This design was run with modified .lib files in place of the original ASAP7 PDK's. Gate delays, capacitances and power were changed (see the excerpt below), so these are not the results of the original ASAP7. The PDK's .lef, .gds and wire RC files are unchanged.

File: src/rtl/stream_pkg.sv
// Shared stream definitions for the FIFO read serializer.
//   beat_order_e : order in which slices of a wide word leave the serializer
//   state_e      : serializer control state (IDLE = nothing held, SHIFT = word held)
//   cnt_width()  : width of a beat index for a given ratio, never below one bit
package stream_pkg;

    typedef enum logic {
        ORDER_LSB_FIRST = 1'b0,
        ORDER_MSB_FIRST = 1'b1
    } beat_order_e;

    typedef enum logic {
        ST_IDLE  = 1'b0,
        ST_SHIFT = 1'b1
    } state_e;

    function automatic int cnt_width(input int ratio);
        return (ratio > 1) ? $clog2(ratio) : 1;
    endfunction

endpackage

File: src/rtl/fifo_read_serializer.sv
// Reader end of a synchronous show-ahead FIFO. Pops IN_WIDTH-bit words and
// emits each one as IN_WIDTH/OUT_WIDTH beats on a valid/ready stream, with
// m_last_o marking the final beat of every word. Sustains one beat per cycle,
// including across word boundaries.
//
// Ports:
//   clk_i          in   clock, rising edge
//   rst_i          in   synchronous active-high reset
//   fifo_rd_en_o   out  pop strobe to the FIFO (combinational)
//   fifo_rd_data_i in   FIFO head word, valid whenever fifo_empty_i = 0
//   fifo_empty_i   in   FIFO empty flag
//   m_valid_o      out  beat valid (registered)
//   m_ready_i      in   consumer ready
//   m_data_o       out  current beat (registered source)
//   m_last_o       out  final beat of the current word
module fifo_read_serializer
    import stream_pkg::*;
#(
    parameter int IN_WIDTH  = 32,
    parameter int OUT_WIDTH = 8,
    parameter int MSB_FIRST = 0
) (
    input  logic                 clk_i,
    input  logic                 rst_i,
    output logic                 fifo_rd_en_o,
    input  logic [IN_WIDTH-1:0]  fifo_rd_data_i,
    input  logic                 fifo_empty_i,
    output logic                 m_valid_o,
    input  logic                 m_ready_i,
    output logic [OUT_WIDTH-1:0] m_data_o,
    output logic                 m_last_o
);

    localparam int RATIO = IN_WIDTH / OUT_WIDTH;
    localparam int CNT_W = cnt_width(RATIO);
    localparam beat_order_e ORDER = (MSB_FIRST != 0) ? ORDER_MSB_FIRST : ORDER_LSB_FIRST;
    localparam logic [CNT_W-1:0] CNT_LAST = CNT_W'(RATIO - 1);

    if ((IN_WIDTH % OUT_WIDTH) != 0 || RATIO < 1) begin : g_bad_ratio
        $error("fifo_read_serializer: IN_WIDTH must be a positive multiple of OUT_WIDTH");
    end

    state_e               state_q;
    logic [IN_WIDTH-1:0]  hold_q;
    logic [CNT_W-1:0]     cnt_q;
    logic [CNT_W-1:0]     sel;
    logic                 valid_q;
    logic                 last;
    logic                 accept;
    logic [OUT_WIDTH-1:0] slices [RATIO];

    assign valid_q = (state_q == ST_SHIFT);
    assign last    = (cnt_q == CNT_LAST);
    assign accept  = valid_q & m_ready_i;

    // Pop when nothing is held, or when the last beat of the held word leaves
    // this cycle; the second case is what removes the bubble between words.
    assign fifo_rd_en_o = ~rst_i & ~fifo_empty_i & (~valid_q | (accept & last));

    // Outputs come only from state, so the stream side has no input-to-output path.
    assign m_valid_o = valid_q;
    assign m_last_o  = valid_q & last;

    for (genvar i = 0; i < RATIO; i++) begin : g_slice
        assign slices[i] = hold_q[i*OUT_WIDTH +: OUT_WIDTH];
    end

    assign sel      = (ORDER == ORDER_MSB_FIRST) ? (CNT_LAST - cnt_q) : cnt_q;
    assign m_data_o = slices[sel];

    // hold_q is cleared too, so m_data_o reads zero right after reset.
    // A pop has priority: it covers both the IDLE load and the back-to-back
    // reload on the last accepted beat.
    always_ff @(posedge clk_i) begin
        if (rst_i) begin
            state_q <= ST_IDLE;
            cnt_q   <= '0;
            hold_q  <= '0;
        end else if (fifo_rd_en_o) begin
            state_q <= ST_SHIFT;
            cnt_q   <= '0;
            hold_q  <= fifo_rd_data_i;
        end else if (accept) begin
            if (last) begin
                state_q <= ST_IDLE;
                cnt_q   <= '0;
            end else begin
                cnt_q   <= cnt_q + CNT_W'(1);
            end
        end
    end

endmodule

File: config.mk
export PLATFORM = asap7
export DESIGN_NAME = fifo_read_serializer
export DESIGN_NICKNAME = d
export VERILOG_FILES = /design/src/rtl/stream_pkg.sv /design/src/rtl/fifo_read_serializer.sv
export SDC_FILE = /design/constraint.sdc
export NUM_CORES = 1
export LEC_CHECK = 0
export ABC_AREA = 1
export BC_NLDM_LIB_FILES = /design/modified/asap7sc7p5t_AO_RVT_FF_nldm_211120.lib /design/modified/asap7sc7p5t_INVBUF_RVT_FF_nldm_220122.lib /design/modified/asap7sc7p5t_OA_RVT_FF_nldm_211120.lib /design/modified/asap7sc7p5t_SIMPLE_RVT_FF_nldm_211120.lib /design/modified/asap7sc7p5t_SEQ_RVT_FF_nldm_220123.lib
export BUFFER_PORTS_ARGS = -buffer_cell BUFx4_ASAP7_75t_R
export CORE_MARGIN = 1.5
export CORE_UTILIZATION = 54
export CORNER = BC
export CTS_CLUSTER_DIAMETER = 10
export DETAILED_ROUTE_END_ITERATION = 10
export HOLD_SLACK_MARGIN = 8.0
export PLACE_DENSITY = 0.84
export SETUP_SLACK_MARGIN = 50.0
export SLEW_MARGIN = 0
export SYNTH_ARGS = -nofsm -noshare
export SYNTH_HDL_FRONTEND = slang
export SYNTH_SLANG_ARGS = --single-unit
File: constraint.sdc
# times in ps, capacitances in fF
create_clock -name clk_i -period 240 [get_ports clk_i]
set_input_delay 0 -clock clk_i [delete_from_list [all_inputs] [get_ports clk_i]]
set_output_delay 0 -clock clk_i [all_outputs]
set_load 2 [all_outputs]
File: asap7_excerpts/config.mk
# Some lines of asap7/config.mk
# The design's config.mk overrides what is set with ?=.
export DONT_USE_CELLS          = *x1p*_ASAP7* *xp*_ASAP7*
export DONT_USE_CELLS          += SDF* ICG*
export MIN_ROUTING_LAYER       ?= M2
export MIN_CLK_ROUTING_LAYER   ?= M4
export MAX_ROUTING_LAYER       ?= M7
File: asap7_excerpts/tech.lef
# Some lines of asap7/lef/asap7_tech_1x_201209.lef
LAYER M1
  TYPE ROUTING ;
  DIRECTION VERTICAL ;
  PITCH 0.036 ;
  WIDTH 0.018 ;
END M1
LAYER M2
  TYPE ROUTING ;
  DIRECTION HORIZONTAL ;
  WIDTH 0.018 ;
  PITCH 0.045 0.036 ;
END M2
LAYER M3
  TYPE ROUTING ;
  DIRECTION VERTICAL ;
  PITCH 0.036 ;
  WIDTH 0.018 ;
END M3
LAYER M4
  TYPE ROUTING ;
  DIRECTION HORIZONTAL ;
  PITCH 0.048 ;
  WIDTH 0.024 ;
END M4
LAYER M5
  TYPE ROUTING ;
  DIRECTION VERTICAL ;
  PITCH 0.048 ;
  WIDTH 0.024 ;
END M5
LAYER M6
  TYPE ROUTING ;
  DIRECTION HORIZONTAL ;
  PITCH 0.064 ;
  WIDTH 0.032 ;
END M6
LAYER M7
  TYPE ROUTING ;
  DIRECTION VERTICAL ;
  PITCH 0.064 ;
  WIDTH 0.032 ;
  TYPE ROUTING ;
  DIRECTION VERTICAL ;
END M7
# Some lines of asap7/lef/asap7sc7p5t_28_R_1x_220121a.lef
SITE asap7sc7p5t
  CLASS CORE ;
  SIZE 0.054 BY 0.270 ;
END asap7sc7p5t
File: asap7_excerpts/setRC.tcl
# Some lines of asap7/setRC.tcl
# kohm/um and fF/um, for estimates until the routed wires are extracted.
set_layer_rc -layer M2 -resistance 4.62311E-02 -capacitance 1.84542E-01
set_layer_rc -layer M3 -resistance 3.63251E-02 -capacitance 1.53955E-01
set_layer_rc -layer M4 -resistance 2.03083E-02 -capacitance 1.89434E-01
set_layer_rc -layer M5 -resistance 1.93005E-02 -capacitance 1.71593E-01
set_layer_rc -layer M6 -resistance 1.18619E-02 -capacitance 1.76146E-01
set_layer_rc -layer M7 -resistance 1.25311E-02 -capacitance 1.47030E-01
set_wire_rc -signal -resistance 3.23151E-02 -capacitance 1.73323E-01
set_wire_rc -clock -resistance 5.13971E-02 -capacitance 1.44549E-01
File: asap7_excerpts/modified/cells.lib
/* modified .lib (not the original values) */
/* An excerpt, not the whole library; the values are the modified ones that the flow read. It holds,
   for a selection of cell families, the type with the most total area after synthesis of the first
   run. It also covers part of the worst setup path after synthesis of the first run. Some of that
   path's arcs have their delay table, with only the index points near the path's slews and loads.
   The other tables are samples, cut to their first index points. Units and nominal conditions, the
   same in each file, are given once. Other cells, attributes and tables are omitted. */
/* /design/modified/asap7sc7p5t_AO_RVT_FF_nldm_211120.lib (modified) */
library (asap7sc7p5t_AO_RVT_FF_nldm_211120) {
  delay_model : table_lookup;
  capacitive_load_unit (1,ff);
  leakage_power_unit : "1pW";
  time_unit : "1ps";
  voltage_unit : "1V";
  input_threshold_pct_fall : 50;
  input_threshold_pct_rise : 50;
  nom_voltage : 0.77;
  output_threshold_pct_fall : 50;
  output_threshold_pct_rise : 50;
  slew_lower_threshold_pct_fall : 10;
  slew_lower_threshold_pct_rise : 10;
  slew_upper_threshold_pct_fall : 90;
  slew_upper_threshold_pct_rise : 90;
  lu_table_template (delay_template_7x7_x1) {
    variable_1 : input_net_transition;
    variable_2 : total_output_net_capacitance;
  }
  cell (AO21x1_ASAP7_75t_R) {
    area : 0.08748;
    leakage_power () {
      value : 55.7703;
    }
    pin (Y) {
      direction : output;
      function : "(A1 * A2) + (B)";
      timing () {
        related_pin : "A1";
        timing_sense : positive_unate;
        timing_type : combinational;
        cell_rise (delay_template_7x7_x1) {
          index_1 ("5, 10");
          index_2 ("0.72, 1.44");
          values ( \
            "17.1046, 20.2601", \
            "18.3226, 21.4831" \
          );
        }
      }
    }
    pin (A1) {
      direction : input;
      capacitance : 0.551807;
      rise_capacitance : 0.551807;
      fall_capacitance : 0.544321;
    }
    pin (A2) {
      direction : input;
      capacitance : 0.564414;
      rise_capacitance : 0.564414;
      fall_capacitance : 0.564261;
    }
    pin (B) {
      direction : input;
      capacitance : 0.564672;
      rise_capacitance : 0.557868;
      fall_capacitance : 0.564672;
    }
  }
}
/* /design/modified/asap7sc7p5t_INVBUF_RVT_FF_nldm_220122.lib (modified) */
library (asap7sc7p5t_INVBUF_RVT_FF_nldm_211120) {
  lu_table_template (delay_template_7x7_x1) {
    variable_1 : input_net_transition;
    variable_2 : total_output_net_capacitance;
  }
  cell (BUFx2_ASAP7_75t_R) {
    area : 0.0729;
    leakage_power () {
      value : 113.942;
    }
    pin (Y) {
      direction : output;
      function : "A";
    }
    pin (A) {
      direction : input;
      capacitance : 0.421241;
      rise_capacitance : 0.421241;
      fall_capacitance : 0.420995;
    }
  }
  cell (BUFx3_ASAP7_75t_R) {
    area : 0.08748;
    pin (Y) {
      direction : output;
      function : "A";
      timing () {
        related_pin : "A";
        timing_sense : positive_unate;
        timing_type : combinational;
        cell_rise (delay_template_7x7_x1) {
          index_1 ("10, 20, 40, 80");
          index_2 ("5.76, 11.52");
          values ( \
            "22.2571, 28.9441", \
            "25.6969, 32.3297", \
            "30.3162, 37.0653", \
            "36.3748, 43.1496" \
          );
        }
      }
    }
    pin (A) {
      direction : input;
      capacitance : 0.506264;
      rise_capacitance : 0.506157;
      fall_capacitance : 0.506264;
    }
  }
  cell (INVx1_ASAP7_75t_R) {
    area : 0.04374;
    leakage_power () {
      value : 26.093;
    }
    pin (Y) {
      direction : output;
      function : "!A";
    }
    pin (A) {
      direction : input;
      capacitance : 0.642693;
      rise_capacitance : 0.642657;
      fall_capacitance : 0.642693;
    }
  }
  cell (INVx2_ASAP7_75t_R) {
    area : 0.05832;
    pin (Y) {
      direction : output;
      function : "!A";
      timing () {
        related_pin : "A";
        timing_sense : negative_unate;
        timing_type : combinational;
        cell_fall (delay_template_7x7_x1) {
          index_1 ("20, 40, 80");
          index_2 ("1.44, 2.88");
          values ( \
            "9.62814, 13.4885", \
            "12.083, 17.3001", \
            "14.9292, 21.8504" \
          );
        }
      }
    }
    pin (A) {
      direction : input;
      capacitance : 1.24122;
      rise_capacitance : 1.24032;
      fall_capacitance : 1.24122;
    }
  }
}
/* /design/modified/asap7sc7p5t_OA_RVT_FF_nldm_211120.lib (modified) */
library (asap7sc7p5t_OA_RVT_FF_nldm_211120) {
  lu_table_template (delay_template_7x7_x1) {
    variable_1 : input_net_transition;
    variable_2 : total_output_net_capacitance;
  }
  power_lut_template (power_template_7x7_x1) {
    variable_1 : input_transition_time;
    variable_2 : total_output_net_capacitance;
  }
  cell (OAI21x1_ASAP7_75t_R) {
    area : 0.11664;
    leakage_power () {
      value : 91.5746;
    }
    pin (Y) {
      direction : output;
      function : "(!A1 * !A2) + (!B)";
      timing () {
        related_pin : "A2";
        timing_sense : negative_unate;
        timing_type : combinational;
        cell_rise (delay_template_7x7_x1) {
          index_1 ("10, 20, 40");
          index_2 ("5.76, 11.52");
          values ( \
            "21.3189, 35.6493", \
            "23.7036, 38.0341", \
            "28.2181, 42.5892" \
          );
        }
      }
      internal_power () {
        related_pin : "B";
        when : "(!A1 * A2)";
        rise_power (power_template_7x7_x1) {
          index_1 ("5, 10, 20");
          index_2 ("0.72, 1.44, 2.88");
          values ( \
            "0.511097, 0.52098, 0.534725", \
            "0.499257, 0.505221, 0.517821", \
            "0.499399, 0.503924, 0.508639" \
          );
        }
      }
    }
    pin (A1) {
      direction : input;
      capacitance : 1.12768;
      rise_capacitance : 1.12768;
      fall_capacitance : 1.11468;
    }
    pin (A2) {
      direction : input;
      capacitance : 0.981817;
      rise_capacitance : 0.980625;
      fall_capacitance : 0.981817;
    }
    pin (B) {
      direction : input;
      capacitance : 1.25479;
      rise_capacitance : 1.25423;
      fall_capacitance : 1.25479;
    }
  }
}
/* /design/modified/asap7sc7p5t_SIMPLE_RVT_FF_nldm_211120.lib (modified) */
library (asap7sc7p5t_SIMPLE_RVT_FF_nldm_250407) {
  lu_table_template (delay_template_7x7) {
    variable_1 : input_net_transition;
    variable_2 : total_output_net_capacitance;
  }
  power_lut_template (power_template_7x7) {
    variable_1 : input_transition_time;
    variable_2 : total_output_net_capacitance;
  }
  cell (AND2x2_ASAP7_75t_R) {
    area : 0.08748;
    cell_leakage_power : 87.7339;
    leakage_power () {
      value : 87.7339;
    }
    pin (Y) {
      direction : output;
      function : "(A * B)";
      timing () {
        related_pin : "A";
        timing_sense : positive_unate;
        timing_type : combinational;
        cell_rise (delay_template_7x7) {
          index_1 ("5, 10, 20");
          index_2 ("1.44, 2.88, 5.76");
          values ( \
            "20.6703, 24.2097, 30.3151", \
            "22.05, 25.586, 31.6834", \
            "24.5123, 28.067, 34.1825" \
          );
        }
      }
    }
    pin (A) {
      direction : input;
      capacitance : 0.452422;
      rise_capacitance : 0.452422;
      fall_capacitance : 0.443389;
    }
    pin (B) {
      direction : input;
      capacitance : 0.461609;
      rise_capacitance : 0.460911;
      fall_capacitance : 0.461609;
    }
  }
  cell (NAND3x1_ASAP7_75t_R) {
    area : 0.16038;
    cell_leakage_power : 72.0476;
    leakage_power () {
      value : 72.0476;
    }
    pin (Y) {
      direction : output;
      function : "(!A) + (!B) + (!C)";
      timing () {
        related_pin : "A";
        timing_sense : negative_unate;
        timing_type : combinational;
        cell_rise (delay_template_7x7) {
          index_1 ("5, 10");
          index_2 ("0.72, 1.44, 2.88");
          values ( \
            "10.7657, 14.023, 20.1833", \
            "13.1808, 16.3598, 22.525" \
          );
        }
      }
      internal_power () {
        related_pin : "C";
        rise_power (power_template_7x7) {
          index_1 ("5, 10, 20");
          index_2 ("0.72, 1.44");
          values ( \
            "1.92043, 1.92412", \
            "1.88992, 1.89336", \
            "1.8677, 1.87102" \
          );
        }
      }
    }
    pin (A) {
      direction : input;
      capacitance : 1.09392;
      rise_capacitance : 1.09053;
      fall_capacitance : 1.09392;
    }
    pin (B) {
      direction : input;
      capacitance : 1.06411;
      rise_capacitance : 1.06411;
      fall_capacitance : 1.02955;
    }
    pin (C) {
      direction : input;
      capacitance : 1.02673;
      rise_capacitance : 1.02673;
      fall_capacitance : 0.988457;
    }
  }
  cell (NOR2x1_ASAP7_75t_R) {
    area : 0.08748;
    cell_leakage_power : 51.3776;
    leakage_power () {
      value : 51.3776;
    }
    pin (Y) {
      direction : output;
      function : "(!A * !B)";
      timing () {
        related_pin : "A";
        timing_sense : negative_unate;
        timing_type : combinational;
        cell_rise (delay_template_7x7) {
          index_1 ("5, 10");
          index_2 ("0.72, 1.44");
          values ( \
            "9.6102, 12.2858", \
            "11.3364, 14.0974" \
          );
        }
      }
    }
    pin (A) {
      direction : input;
      capacitance : 1.1657;
      rise_capacitance : 1.12644;
      fall_capacitance : 1.1657;
    }
    pin (B) {
      direction : input;
      capacitance : 1.18148;
      rise_capacitance : 1.18148;
      fall_capacitance : 1.17939;
    }
  }
  cell (OR2x2_ASAP7_75t_R) {
    area : 0.08748;
    cell_leakage_power : 136.703;
    leakage_power () {
      value : 136.703;
    }
    pin (Y) {
      direction : output;
      function : "(A) + (B)";
      timing () {
        related_pin : "A";
        timing_sense : positive_unate;
        timing_type : combinational;
        cell_fall (delay_template_7x7) {
          index_1 ("10, 20, 40");
          index_2 ("1.44, 2.88, 5.76");
          values ( \
            "20.299, 23.0978, 27.7727", \
            "22.8467, 25.6467, 30.3164", \
            "26.7682, 29.6614, 34.4586" \
          );
        }
      }
    }
    pin (A) {
      direction : input;
      capacitance : 0.608566;
      rise_capacitance : 0.595202;
      fall_capacitance : 0.608566;
    }
    pin (B) {
      direction : input;
      capacitance : 0.606365;
      rise_capacitance : 0.606365;
      fall_capacitance : 0.605759;
    }
  }
}
/* /design/modified/asap7sc7p5t_SEQ_RVT_FF_nldm_220123.lib (modified) */
library (asap7sc7p5t_SEQ_RVT_FF_nldm_220123) {
  lu_table_template (delay_template_7x7) {
    variable_1 : input_net_transition;
    variable_2 : total_output_net_capacitance;
  }
  power_lut_template (passive_power_template_7x1) {
    variable_1 : input_transition_time;
  }
  cell (DFFHQNx1_ASAP7_75t_R) {
    area : 0.2916;
    leakage_power () {
      value : 126.586;
    }
    pin (QN) {
      direction : output;
      function : "IQN";
      timing () {
        related_pin : "CLK";
        timing_sense : non_unate;
        timing_type : rising_edge;
        cell_fall (delay_template_7x7) {
          index_1 ("5, 10");
          index_2 ("1.44, 2.88");
          values ( \
            "57.2624, 66.5048", \
            "59.7074, 68.952" \
          );
        }
      }
    }
    pin (CLK) {
      direction : input;
      capacitance : 0.464589;
      rise_capacitance : 0.46053;
      fall_capacitance : 0.464589;
      internal_power () {
        when : "(!D * !QN)";
        fall_power (passive_power_template_7x1) {
          index_1 ("5, 10, 20");
          values ( \
            "0.744537, 0.738527, 0.733178" \
          );
        }
      }
    }
    pin (D) {
      direction : input;
      capacitance : 0.553001;
      rise_capacitance : 0.553001;
      fall_capacitance : 0.551138;
    }
    ff (IQN,IQNN) {
      clocked_on : "CLK";
      next_state : "!D";
    }
  }
}
# results with the modified .lib
Yosys cells after proc, flatten, opt, wreduce, memory -nomap -nowiden
Index checks and enable logic that the tools add are counted.
- register bits: 35
- latch bits: 0
- memory bits (writable): 0
- bits in read-only memories: 0
- input port bits: 36
- output and inout bits: 11
- logic and storage cells: 27
- memories: 0
- add/sub/neg operators: 1
- multipliers: 0
- div/mod/pow operators: 0
- magnitude comparators: 1
- eq/ne operators: 1
- shifts and indexed selects: 0
- muxes and demuxes: 7
- bitwise operators: 10
- reductions and logical operators: 4
- operators with widths (kind ; count):
    $bmux 8 s2 ; 1
    $mux 8 ; 2
    $and 1x1->1 ; 5
    $reduce_bool 2->1 ; 2
    $ge 3x3->1 const B ; 1
    $mux 1 ; 3
    $not 1->1 ; 3
    $not 2->3 ; 1
    $add 2x1->2 const B ; 1
    $eq 2x2->1 const B ; 1
    $mux 2 ; 1
    $reduce_and 2->1 ; 1
    $reduce_or 2->1 ; 1
    $or 1x1->1 ; 1

Depth between registers and ports, before layout
Gate-level depths: netlist of the first run.
- depth after elaboration: 6
- gate-level depth with buffers: 7
- mapped depth without buffers: 5

Worst setup path before layout of the first run
OpenSTA, ideal clock, no wires.
- path type: register -> register
- from: register cnt_q[1]
- to: register hold_q[8]
- library setup time: 18.4 ps
- data arrival time: 211.8 ps
- required time: 221.6 ps
- path slack: 9.8 ps
- stages on the path, launching flop included: 8
- buffers on the path: 2
- period minus slack after synthesis: 230.2 ps
- cell sequence: DFFHQNx1 -> OR2x2 -> BUFx2 -> OAI21x1 -> INVx2 -> OAI21x1 -> BUFx3 -> OAI21x1
- word-level cells in the longest chain between the ends: 4
- ends and longest elaborated chain (what ; line ; source):
    from (decl) ; fifo_read_serializer.sv:45 ; logic [CNT_W-1:0] cnt_q;
    from (signal assigned) ; fifo_read_serializer.sv:88 ; cnt_q <= cnt_q + CNT_W'(1);
    $eq 2x2->1 ; fifo_read_serializer.sv:53 ; assign last = (cnt_q == CNT_LAST);
    $and 1x1->1 ; fifo_read_serializer.sv:58 ; assign fifo_rd_en_o = ~rst_i & ~fifo_empty_i & (~valid_q | (accept & last));
    $or 1x1->1 ; fifo_read_serializer.sv:58 ;
    $and 1x1->1 ; fifo_read_serializer.sv:58 ;
    to (signal assigned) ; fifo_read_serializer.sv:82 ; hold_q <= fifo_rd_data_i;
    to (decl) ; fifo_read_serializer.sv:44 ; logic [IN_WIDTH-1:0] hold_q;
Every way passes these cells.
A chain may end at the register's enable or synchronous reset.

Worst setup path after layout of the first run
- from: register cnt_q[1]
- to: output port m_data_o[2]
- word-level cells in the longest chain between the ends: 4
- ends and longest elaborated chain (what ; line ; source):
    $not 2->3 (not written as such) ; fifo_read_serializer.sv:69 ; assign m_data_o = slices[sel];
    $bmux 8 s2 ; fifo_read_serializer.sv:69 ;
    $mux 8 (not written as such) (2 in series) ; fifo_read_serializer.sv:69 ;
    to (decl) ; fifo_read_serializer.sv:30 ; output logic [OUT_WIDTH-1:0] m_data_o,
Every way passes these cells. The select of a mux whose other input is x is not followed.

Use of the excerpt's cells after synthesis of the first run
- instances and area (cell type ; count ; area (um2)):
    DFFHQNx1 ; 35 ; 10.206
    NAND3x1 ; 32 ; 5.132
    OAI21x1 ; 43 ; 5.016
    AND2x2 ; 9 ; 0.787
    AO21x1 ; 9 ; 0.787
    BUFx2 ; 10 ; 0.729
    NOR2x1 ; 5 ; 0.437
    BUFx3 ; 3 ; 0.262
    INVx1 ; 5 ; 0.219
    INVx2 ; 2 ; 0.117
    OR2x2 ; 1 ; 0.087
    other types (4) ; 15 ; 1.822
    all cells ; 169 ; 25.602

Worst setup path after synthesis of the first run, arc by arc
OpenSTA, ideal clock, no wires.
- path type: register -> register
- launch clock arrival: 0.0 ps
- arc by arc (cell type ; arc ; transitions ; input slew (ps) ; load capacitance (fF) ; cell delay (ps)):
    DFFHQNx1 ; CLK -> QN ; rise -> fall ; 0.0 ; 2.06 ; 58.8
    OR2x2 ; A -> Y ; fall -> fall ; 32.8 ; 0.42 ; 23.3
    BUFx2 ; A -> Y ; fall -> fall ; 6.9 ; 6.61 ; 26.5
    OAI21x1 ; A2 -> Y ; fall -> rise ; 24.3 ; 5.78 ; 24.7
    INVx2 ; A -> Y ; rise -> fall ; 39.6 ; 1.54 ; 12.4
    OAI21x1 ; A2 -> Y ; fall -> rise ; 15.8 ; 5.79 ; 22.8
    BUFx3 ; A -> Y ; rise -> rise ; 38.5 ; 9.81 ; 34.7
    OAI21x1 ; A2 -> Y ; rise -> fall ; 29.2 ; 0.55 ; 8.6
- data arrival time: 211.8 ps
- required time: 221.6 ps
- path slack: 9.8 ps

# results with the modified .lib
==> flow_metrics.py, run 1 <==
metrics = {
    "worst_setup_path": {
        "criticalPathCategory": "reg2out",
        "cp.depth": 6,
        "slowest_delay_ps": 71,
        "crit_chain": "BUFx3 > INVx4 > BUFx6f > AO21x1 > OAI21x1 > BUFx6f",
        "worstPathRequired_ps": 240,
        "worst-path-buf-inv": 4,
        "cp_max_fo": 5,
        "rr_worst_depth": 8,
        "startpoint_type": "flop",
        "cp.arrival_ps": 235,
        "crit_path_end_kind": "output port",
        "slowest_stage": "DFFHQNx1",
        "cpMostUsedCell": "BUFx6f",
        "cpLargestDelayFamily": "buffers and inverters",
    },
    "timing": {
        "setup_ws_ps": 4.796,
        "worstMarginPinSlew_ps": 78.93,
        "period_minus_slack_ps": 235.2,
        "finalHoldViolCount": 0,
        "finalClockSkew_ps": 5.695,
        "rsz0062_at_grt": "yes",
        "setup_violations": 0,
        "slew-limit-headroom": 0.7534,
        "fin_crit_sh": 0.9800,
        "slew_viol_final": 0,
        "maxClockFrequency_ghz": 4.252,
    },
    "drt": {
        "firstDrtPassIters": 4,
        "drc": 0,
        "ant_nets": 0,
        "routedWlPerCell_um": 2.619,
        "num_vias": 2658,
        "drt-total-wl_um": 1024,
        "viasPerCell": 6.798,
        "drtIter0Drc": 46,
    },
    "status": {
        "status": "finished, final reports clean",
    },
    "worst_hold_path": {
        "hold_depth": 5,
        "hp-class": "in2reg",
    },
    "synthesis": {
        "synthDistinctLibCells": 15,
        "ys.warnings.count": 1,
        "synth-seq-area-share": 0.3986,
        "syn_inst": 169,
        "netlist_area_um2": 25.60,
        "syn_avg_cell_area_um2": 0.1515,
        "synth_nets": 205,
        "synth-seq-cells": 35,
    },
    "clocking": {
        "clock_latency_ps": 49,
        "clockBufferDepth": 2,
        "cts_tree": "built",
        "htreeDepth": 2,
        "cts_sinks": 35,
        "path_clk_slew_ps": 32,
        "cts_buffers": 5,
        "cts-root-buf": "BUFx2",
    },
    "placement": {
        "gp_congestion": 0.4852,
        "dp_hpwl_um": 408.9,
        "place_ws_ps": 20.02,
        "io_buffers": 46,
    },
    "global_routing": {
        "grt_max_degree": 19,
        "overflow": 0,
        "grt_pass1_wl_um": 1313,
        "grtUsageTotal": 0.1099,
        "grt_pass1_vias": 2524,
    },
    "die": {
        "fp-row-count": 25,
        "start_util": 0.5531,
        "dieHeight_um": 9.885,
        "die_width_um": 9.885,
        "core_um2": 46.29,
        "die-area_um2": 97.71,
        "io_pins": 47,
    },
    "finish": {
        "nets": 377,
        "drive_gt1_frac": 0.6364,
        "area_growth_syn_to_layout_pct": 74.89,
        "antenna-diode-count": 0,
    },
    "power": {
        "p_leak_uw": 0.03319,
        "p_total_uw": 586.2,
        "cellPowerDensity_nw_per_um2": 13090,
        "ir_drop_mv": 3.541,
    },
    "job": {
        "drv_cap": 0,
    },
}
-- Yosys cell counts, drive strengths merged --
library cell | instances | area share
OAI21 | 43 | 0.20
DFFHQN | 35 | 0.40
NAND3 | 32 | 0.20
BUF | 13 | 0.039
AND2 | 9 | 0.031
AO21 | 9 | 0.031
OA22 | 8 | 0.046
INV | 7 | 0.013
NAND2 | 5 | 0.017
NOR2 | 5 | 0.017
AOI21 | 1 | 0.0046
OA21 | 1 | 0.0040
OR2 | 1 | 0.0034
-- registers in the layout, summed over array words and instances, names as in the netlist --
name       count
cnt_q          2
hold_q        32
m_valid_o      1
-- path summary, 6_finish.rpt --
check | startpoint | to | slack (ps)
max | cnt_q[1]$_SDFFE_PP0P_ | m_data_o[2] | 5
min | fifo_rd_data_i[9] | hold_q[9]$_SDFFE_PP0P_ | 10
max reg2reg | cnt_q[0]$_SDFFE_PP0P_ | hold_q[19]$_SDFFE_PP0P_ | 9
min reg2reg | hold_q[13]$_SDFFE_PP0P_ | hold_q[13]$_SDFFE_PP0P_ | 54
-- tightest hold or removal path, stage by stage --
cell,delay [ps]
BUFx2,13
BUFx4,21
BUFx2,18
NAND3x1,19
OAI21x1,7
-- routing by layer --
metal	routed length, um	vias up	track usage	share of wire
M6	0	0	0	0
M7	0	-	0	0
M2	282	1411	0.2053	0.28
M1	-	927	-	-
M3	547	269	0.2391	0.53
M5	57	0	0.04383	0.056
M4	136	51	0.04232	0.13
-- power breakdown --
| group | internal (uW) | leakage, uW | total, uW | switching, uW |
|---|---|---|---|---|
| Sequential | 240 | 0.00477 | 252 | 11.4 |
| Clock | 59.4 | 0.000482 | 134 | 74.8 |
| Combinational | 133 | 0.0279 | 200 | 67.1 |
| Total | 433 | 0.0332 | 586 | 153 |
-- cell type report --
type	instances	area (um2)
clock buffers	6	0.5103
flip-flops and latches	35	10.21
repair buffers	177	17.03
clock inverters	1	0.05832
inverters	7	0.4082
fillers	64	1.516
multi-input cells	115	15.10
well taps	50	1.458
-- repair_timing --
action	in CTS	in global routing
hold buffers	99	1
endpoints found under the setup margin	44	44
resized for setup	56	21
setup buffers	10	5
gates cloned	7	2
pin swaps	4	14
hold endpoints to repair	35	1
-- per-stage QoR --
step	instances	hold WS, ps	cell area, um2	util	setup TNS (ps)
2_1_floorplan	169	3.672	25.86	-	0
3_3_place_gp	260	28.31	31.52	0.6809	0
3_5_place_dp	260	28.56	31.52	0.6809	0
4_1_cts	383	8.462	42.92	0.9272	0
5_1_grt	391	7.929	44.78	0.9672	-1.417
6_report	391	9.986	44.78	0.9672	0
-- cell families (layout without fill, tap and decap cells) --
family,after synthesis,count (layout),synth area share
AOI/OAI and AO/OA,62,62,0.2808
and+or+nand+nor,52,53,0.2688
buffers and inverters,20,191,0.05182
DFF,35,35,0.3986
-- placed cells by master (no fill, tap or decap) --
master	instances
AND2x2	9
NOR2x1	2
INVx3	1
AOI21x1	1
BUFx4	36
NAND3x2	5
INVx1	3
BUFx12f	8
NAND3x1	27
OR2x2	1
NAND2x1	4
OA22x2	8
BUFx4f	1
BUFx2	105
OA21x2	1
AO21x1	9
INVx2	3
OAI21x1	43
NOR2x2	3
NAND2x2	2
DFFHQNx1	35
INVx4	1
BUFx6f	19
BUFx3	14
(Power assumes the default switching activity.)
==> run 2, diff against run 1 <==
--- a/config.mk
+++ b/config.mk
@@ -5,11 +5,10 @@
 export SDC_FILE = /design/constraint.sdc
 export NUM_CORES = 1
 export LEC_CHECK = 0
-export ABC_AREA = 1
 export BC_NLDM_LIB_FILES = /design/modified/asap7sc7p5t_AO_RVT_FF_nldm_211120.lib /design/modified/asap7sc7p5t_INVBUF_RVT_FF_nldm_220122.lib /design/modified/asap7sc7p5t_OA_RVT_FF_nldm_211120.lib /design/modified/asap7sc7p5t_SIMPLE_RVT_FF_nldm_211120.lib /design/modified/asap7sc7p5t_SEQ_RVT_FF_nldm_220123.lib
 export BUFFER_PORTS_ARGS = -buffer_cell BUFx4_ASAP7_75t_R
 export CORE_MARGIN = 1.5
-export CORE_UTILIZATION = 54
+export CORE_UTILIZATION = 53
 export CORNER = BC
 export CTS_CLUSTER_DIAMETER = 10
 export DETAILED_ROUTE_END_ITERATION = 10
# results with the modified .lib
==> run 2 against run 1 <==
Compared with the run above:
- the run now fails in 4_1_cts
- synthesized cell count did not move
- area after synthesis fell by 10%
==> flow_metrics.py, run 2 <==
metrics = {
    "status": {
        "status": "stopped before the end",
        "stop_stage": "4_1_cts",
        "firstError": "[ERROR DPL-0033] detailed placement checks failed during check placement.",
    },
    "placement": {
        "dp_hpwl_um": 361.8,
        "post-place-cells": 255,
        "io_buffers": 46,
        "gp_congestion": 0.4968,
    },
    "die": {
        "dieHeight_um": 9.586,
        "io_pins": 47,
        "fp-row-count": 23,
        "start_util": 0.5667,
        "die_width_um": 9.586,
    },
    "synthesis": {
        "synth_nets": 205,
        "yosys.area.top_type": "DFFHQNx1",
        "ys_top_cells_by_count": "INVx1, DFFHQNx1, AO22x2",
        "ys.flop_type": "DFFHQNx1",
        "synth-seq-cells": 35,
        "ys.warnings.count": 1,
        "synth-seq-area-share": 0.4439,
        "syn_avg_cell_area_um2": 0.1361,
        "netlist_area_um2": 22.99,
        "syn_inst": 169,
        "synthArstFlopShare": 0,
        "synth_most_common_cell": "INVx1",
        "synth_top_area_frac": 0.4439,
        "synthDistinctLibCells": 20,
        "synthTopCellsByArea": "DFFHQNx1, AO22x2, INVx1",
    },
    "clocking": {
        "clockBufferDepth": 2,
        "cts_sinks": 35,
        "cts-root-buf": "BUFx2",
        "htreeDepth": 2,
        "cts_resized": 47,
        "cts_buffers": 5,
        "cts_setup_buffers": 9,
        "ctsHoldBuffers": 101,
    },
}
-- run 2: cells by family after synthesis --
| family | count (synthesis) | share of synthesized area |
|---|---|---|
| buffers and inverters | 50 | 0.1268 |
| and+or+nand+nor | 22 | 0.09258 |
| DFF | 35 | 0.4439 |
| AOI/OAI and AO/OA | 62 | 0.3367 |
-- run 2: through the flow --
stage / setup WS [ps] / area [um2] / utilization
after floorplan: 32.83 / 23.11 / -
after detailed placement: 28.06 / 28.46 / 0.7014
after global placement: 32.62 / 28.46 / 0.7014
==> run 3, diff against run 2 <==
--- a/config.mk
+++ b/config.mk
@@ -7,14 +7,11 @@
 export LEC_CHECK = 0
 export BC_NLDM_LIB_FILES = /design/modified/asap7sc7p5t_AO_RVT_FF_nldm_211120.lib /design/modified/asap7sc7p5t_INVBUF_RVT_FF_nldm_220122.lib /design/modified/asap7sc7p5t_OA_RVT_FF_nldm_211120.lib /design/modified/asap7sc7p5t_SIMPLE_RVT_FF_nldm_211120.lib /design/modified/asap7sc7p5t_SEQ_RVT_FF_nldm_220123.lib
 export BUFFER_PORTS_ARGS = -buffer_cell BUFx4_ASAP7_75t_R
-export CORE_MARGIN = 1.5
-export CORE_UTILIZATION = 53
+export CORE_AREA = 1.5 1.5 9.6 9.8
 export CORNER = BC
-export CTS_CLUSTER_DIAMETER = 10
 export DETAILED_ROUTE_END_ITERATION = 10
-export HOLD_SLACK_MARGIN = 8.0
-export PLACE_DENSITY = 0.84
-export SETUP_SLACK_MARGIN = 50.0
+export DIE_AREA = 0 0 11.1 11.3
+export PLACE_DENSITY_LB_ADDON = 0.15
 export SLEW_MARGIN = 0
 export SYNTH_ARGS = -nofsm -noshare
 export SYNTH_HDL_FRONTEND = slang
# results with the modified .lib
==> run 3 against run 2 <==
Compared with the run above:
- the flow now finishes, with violations (setup timing)
- area after synthesis unchanged
- synthesized cell count unchanged
==> flow_metrics.py, run 3 <==
metrics = {
    "worst_setup_path": {
        "crit_path_end_kind": "output port",
        "rr_worst_depth": 4,
        "startpoint_type": "flop",
        "criticalPathCategory": "reg2out",
        "worstPathRequired_ps": 240,
        "r2r_setup_slack_ps": 20,
        "cp.arrival_ps": 244,
        "r2r_start": "cnt_q[0]$_SDFFE_PP0P_",
        "timing.rr.end": "hold_q[7]$_SDFFE_PP0P_",
        "cp_max_fo": 8,
    },
    "clocking": {
        "clockBufferDepth": 2,
        "htreeDepth": 2,
        "path_clk_slew_ps": 27,
        "cts_tree": "built",
        "cts-root-buf": "BUFx2",
        "cts_buffers": 5,
        "clock_latency_ps": 45,
        "cts_sinks": 35,
    },
    "finish": {
        "mostFrequentLayoutCell": "BUFx2",
        "layout_common_cells": "BUFx2, BUFx4, INVx1, DFFHQNx1, AO22x2",
        "drive_gt1_frac": 0.6309,
        "area_growth_syn_to_layout_pct": 57.00,
        "top_register": "hold_q",
        "antenna-diode-count": 0,
        "instances_no_fill": 358,
        "final_area_um2": 36.10,
        "nets": 333,
        "largest_reg_flops": 32,
    },
    "synthesis": {
        "ys_top_cells_by_count": "INVx1, DFFHQNx1, AO22x2",
        "ys.warnings.count": 1,
        "yosys.area.top_type": "DFFHQNx1",
        "synthArstFlopShare": 0,
        "netlist_area_um2": 22.99,
        "synth-seq-area-share": 0.4439,
        "synthTopCellsByArea": "DFFHQNx1, AO22x2, INVx1",
        "synth_top_area_frac": 0.4439,
        "synthDistinctLibCells": 20,
        "ys.flop_type": "DFFHQNx1",
        "syn_avg_cell_area_um2": 0.1361,
        "synth_nets": 205,
        "synth-seq-cells": 35,
        "syn_inst": 169,
        "synth_most_common_cell": "INVx1",
    },
    "die": {
        "start_util": 0.3528,
        "core_um2": 65.17,
        "die_width_um": 11.10,
        "dieHeight_um": 11.30,
        "die-area_um2": 125.4,
        "io_pins": 47,
        "fp-row-count": 30,
    },
    "power": {
        "ir_drop_mv": 3.183,
        "cellPowerDensity_nw_per_um2": 15070,
        "p_leak_uw": 0.02336,
    },
    "timing": {
        "setup_violations": 6,
        "finalHoldViolCount": 0,
        "period_minus_slack_ps": 243.5,
        "worstMarginPinSlew_ps": 51.81,
        "finalClockSkew_ps": 2.245,
        "setup_ws_ps": -3.534,
        "slew-limit-headroom": 0.8381,
        "rsz0062_at_grt": "yes",
        "maxClockFrequency_ghz": 4.106,
        "slew_viol_final": 0,
        "fin_crit_sh": 1.015,
    },
    "global_routing": {
        "grt_pass1_vias": 2085,
        "grt_pass1_wl_um": 891,
        "grt_max_degree": 33,
        "grtUsageTotal": 0.05556,
        "overflow": 0,
    },
    "drt": {
        "num_vias": 1957,
        "wl_m4_um": 43,
        "firstDrtPassIters": 3,
        "drc": 0,
        "drtIter0Drc": 22,
        "wirelength_m2_um": 215,
        "viasPerCell": 5.466,
        "wl_m3_um": 262,
        "routedWlPerCell_um": 1.539,
        "drt-total-wl_um": 551,
        "ant_nets": 0,
    },
    "placement": {
        "post-place-cells": 268,
        "dp_hpwl_um": 353.7,
        "gp_congestion": 0.4979,
        "io_buffers": 46,
        "dpl_cell_area_um2": 28.66,
    },
    "worst_hold_path": {
        "hold_depth": 4,
        "hp-class": "in2reg",
        "hold_start": "fifo_rd_data_i[16]",
        "holdPathEnd": "hold_q[16]$_SDFFE_PP0P_",
    },
    "status": {
        "status": "finished with violations",
        "violations": "setup timing",
    },
    "job": {
        "drv_cap": 0,
    },
}
run 3: report_power, final:
group / internal, uW / leakage, uW / switching [uW]
clock network: 89.4 / 0.000726 / 65.4
registers: 240 / 0.00482 / 7.54
logic: 101 / 0.0178 / 40.0
total: 431 / 0.0234 / 113
run 3: worst max-delay path, stage by stage, from the launching register on:
cell and delay (ps):
DFFHQNx2 90, BUFx6f 30, NAND2x1 10, OA211x2 26, AO21x1 23, BUFx4f 18
run 3: kinds of logic after synthesis:
| group | count (synthesis) | synth area share |
|---|---|---|
| AND/OR/NAND/NOR | 22 | 0.09258 |
| AO/OA/AOI/OAI | 62 | 0.3367 |
| flip-flops | 35 | 0.4439 |
| buffers and inverters | 50 | 0.1268 |
run 3: area by class of cell:
class | count | area (um2)
fillers | 360 | 29.07
repair buffers | 131 | 11.53
flip-flops and latches | 35 | 10.22
multi-input cells | 85 | 10.09
inverters | 39 | 1.750
well taps | 60 | 1.750
clock buffers | 8 | 0.7582
run 3: what timing repair did:
item,CTS,global route
pin swaps,1,2
resized for setup,25,2
hold buffers,68,2
hold endpoints to repair,35,2
setup endpoints to repair,9,13
setup buffers,6,2
cloned,4,1
run 3: per-layer routing:
layer	share of wire	track usage	vias to the layer above
M7	0	0	-
M6	0	0	0
M5	0.056	0.02028	0
M4	0.078	0.02537	30
M3	0.48	0.1167	99
M2	0.39	0.1074	1007
M1	-	-	821
run 3: stage by stage:
step | hold slack [ps] | power (uW) | utilization | worst slack, ps | setup TNS [ps]
detailed placement | 26.73 | 356.9 | 0.4398 | 19.87 | 0
finish | 2.807 | 544.2 | 0.5539 | -3.534 | -12.59
global route | 0.1324 | 559.8 | 0.5539 | -13.45 | -97.39
global placement | 26.53 | 356.1 | 0.4398 | 23.28 | 0
floorplan | 3.819 | 319.2 | - | 30.13 | 0
CTS | 1.144 | 545.5 | 0.5503 | -4.851 | -32.71
run 3: how the worst max path moves through the flow:
stage                                 from                      end  slack, ps
finish               cnt_q[0]$_SDFFE_PP0P_              m_data_o[3]         -4
global route         cnt_q[0]$_SDFFE_PP0P_              m_data_o[6]        -13
CTS                  cnt_q[0]$_SDFFE_PP0P_              m_data_o[6]         -5
detailed placement  m_valid_o$_SDFFE_PP0P_  hold_q[24]$_SDFFE_PP0P_         20
global placement    m_valid_o$_SDFFE_PP0P_  hold_q[19]$_SDFFE_PP0P_         23
floorplan           m_valid_o$_SDFFE_PP0P_   hold_q[0]$_SDFFE_PP0P_         30
==> run 4, diff against run 3 <==
--- a/config.mk
+++ b/config.mk
@@ -9,6 +9,7 @@
 export BUFFER_PORTS_ARGS = -buffer_cell BUFx4_ASAP7_75t_R
 export CORE_AREA = 1.5 1.5 9.6 9.8
 export CORNER = BC
+export CTS_BUF_LIST = BUFx2_ASAP7_75t_R
 export DETAILED_ROUTE_END_ITERATION = 10
 export DIE_AREA = 0 0 11.1 11.3
 export PLACE_DENSITY_LB_ADDON = 0.15
# results with the modified .lib
==> run 4 against run 3 <==
Compared with the run above:
- the run still ends with setup timing unresolved
- clock-buffer cell count decreased by 2
- global-route usage about the same
- fmax up 0.10%
- non-clock buffer count shrank 2
- via count is 0.10% lower
- design area is 0.48% lower
- setup slack better by 0.24 ps
- sequential cell count unchanged
- first-iteration DRC count is 32% higher
==> flow_metrics.py, run 4 (same netlist as run 3, synthesis figures left out) <==
metrics = {
    "timing": {
        "maxClockFrequency_ghz": 4.110,
        "tns_ps": -9.320,
        "period_minus_slack_ps": 243.3,
        "rsz0062_at_grt": "yes",
        "finalClockSkew_ps": 3.059,
        "setup_ws_ps": -3.291,
        "slew-limit-headroom": 0.8378,
        "fin_crit_sh": 1.014,
        "setup_violations": 6,
        "finalHoldViolCount": 0,
        "worstMarginPinSlew_ps": 51.89,
        "slew_viol_final": 0,
    },
    "global_routing": {
        "grtUsageTotal": 0.05512,
        "overflow": 0,
        "grt_max_degree": 33,
        "grt_pass1_vias": 2091,
        "grt_pass1_wl_um": 896,
    },
    "placement": {
        "place_ws_ps": 19.87,
        "dpl_cell_area_um2": 28.66,
        "dp_hpwl_um": 353.7,
        "io_buffers": 46,
        "post-place-cells": 268,
        "gp_congestion": 0.4979,
    },
    "status": {
        "status": "finished with violations",
        "violations": "setup timing",
    },
    "clocking": {
        "clock_latency_ps": 44,
        "cts_tree": "built",
        "cts-root-buf": "BUFx2",
        "path_clk_slew_ps": 26,
        "cts_sinks": 35,
        "cts_buffers": 5,
        "clockBufferDepth": 2,
        "htreeDepth": 2,
    },
    "drt": {
        "dr.max_layer_used": "M5",
        "routedWlPerCell_um": 1.553,
        "wl_m4_um": 37,
        "wirelength_m2_um": 217,
        "drt-total-wl_um": 553,
        "firstDrtPassIters": 2,
        "wl_m3_um": 267,
        "drc": 0,
        "num_vias": 1955,
        "viasPerCell": 5.492,
        "ant_nets": 0,
        "drtIter0Drc": 29,
    },
    "finish": {
        "largest_reg_flops": 32,
        "final_area_um2": 35.93,
        "nets": 331,
        "layout_common_cells": "BUFx2, INVx1, BUFx4, DFFHQNx1, AO22x2",
        "top_register": "hold_q",
        "final_util": 0.5512,
        "instances_no_fill": 356,
        "drive_gt1_frac": 0.6216,
        "antenna-diode-count": 0,
        "area_growth_syn_to_layout_pct": 56.24,
        "mostFrequentLayoutCell": "BUFx2",
    },
    "worst_setup_path": {
        "crit_path_end_kind": "output port",
        "startpoint_type": "flop",
        "worstPathRequired_ps": 240,
        "cp.arrival_ps": 243,
        "criticalPathCategory": "reg2out",
        "cp_max_fo": 8,
    },
    "power": {
        "netSwitchingFraction": 0.2214,
        "ir_drop_mv": 3.217,
        "p_comb_frac": 0.284,
        "clockPowerShare": 0.221,
        "p_leak_uw": 0.02320,
        "p_int_uw": 390.4,
        "switchingPower_uw": 111.0,
        "seqPwrFrac": 0.494,
        "cellPowerDensity_nw_per_um2": 13960,
    },
    "die": {
        "die-area_um2": 125.4,
        "io_pins": 47,
        "core_um2": 65.17,
        "fp-row-count": 30,
        "die_width_um": 11.10,
        "dieHeight_um": 11.30,
        "start_util": 0.3528,
    },
    "worst_hold_path": {
        "hp-class": "in2reg",
    },
    "job": {
        "drv_cap": 0,
    },
}
run 4: changes by cell type in the layout (fill, tap and decap cells not counted), sizes merged:
| cell | previous run | this run |
|---|---|---|
| INV | 39 | 41 |
| BUF | 139 | 135 |
run 4: final timing paths:
check | start | to | slack [ps] | depth (start not counted)
setup / recovery | cnt_q[0]$_SDFFE_PP0P_ | m_data_o[3] | -3 | 5
hold / removal | fifo_rd_data_i[19] | hold_q[19]$_SDFFE_PP0P_ | 4 | 4
setup reg to reg | cnt_q[0]$_SDFFE_PP0P_ | hold_q[17]$_SDFFE_PP0P_ | 7 | 5
hold reg to reg | hold_q[4]$_SDFFE_PP0P_ | hold_q[4]$_SDFFE_PP0P_ | 69 | 2
run 4: worst max-delay path: stages, from the launching register on:
cell	delay (ps)
DFFHQNx2	90
BUFx6f	29
NAND2x1	10
OA211x2	27
AO21x1	23
BUFx4f	18
run 4: area by class of cell:
class	count	area, um2
Clock buffer	6	0.4374
Clock inverter	2	0.08748
Fill cell	373	29.25
Inverter	39	1.750
Multi-Input combinational cell	85	10.09
Sequential cell	35	10.22
Tap cell	60	1.750
Timing Repair Buffer	129	11.59
run 4: per-layer routing:
metal	track usage	up-vias
M7	0	-
M4	0.01927	30
M1	-	817
M5	0.02062	0
M2	0.1071	1025
M3	0.1194	83
M6	0	0
run 4: power by group through the flow:
stage,logic (uW),clock network [uW],registers (uW)
global route,148,120,249
global placement,100,0,256
floorplan,64.3,0,255
finish,143,111,248
detailed placement,101,0,256
CTS,140,113,248
run 4: what timing repair did:
| action | CTS | global route |
|---|---|---|
| pin swaps | 2 | 4 |
| setup endpoints to repair | 9 | 16 |
| gates resized for setup | 23 | 5 |
| cloned | 4 | 1 |
| setup buffers | 6 | 1 |
| hold endpoints to repair | 35 | 0 |
| hold buffers | 68 | 0 |
run 4: metrics by stage:
step	power (uW)	hold slack (ps)
2_1_floorplan	319.2	3.819
3_3_place_gp	356.1	26.53
3_5_place_dp	356.9	26.73
4_1_cts	501.1	1.901
5_1_grt	516.5	1.884
6_report	501.4	4.018
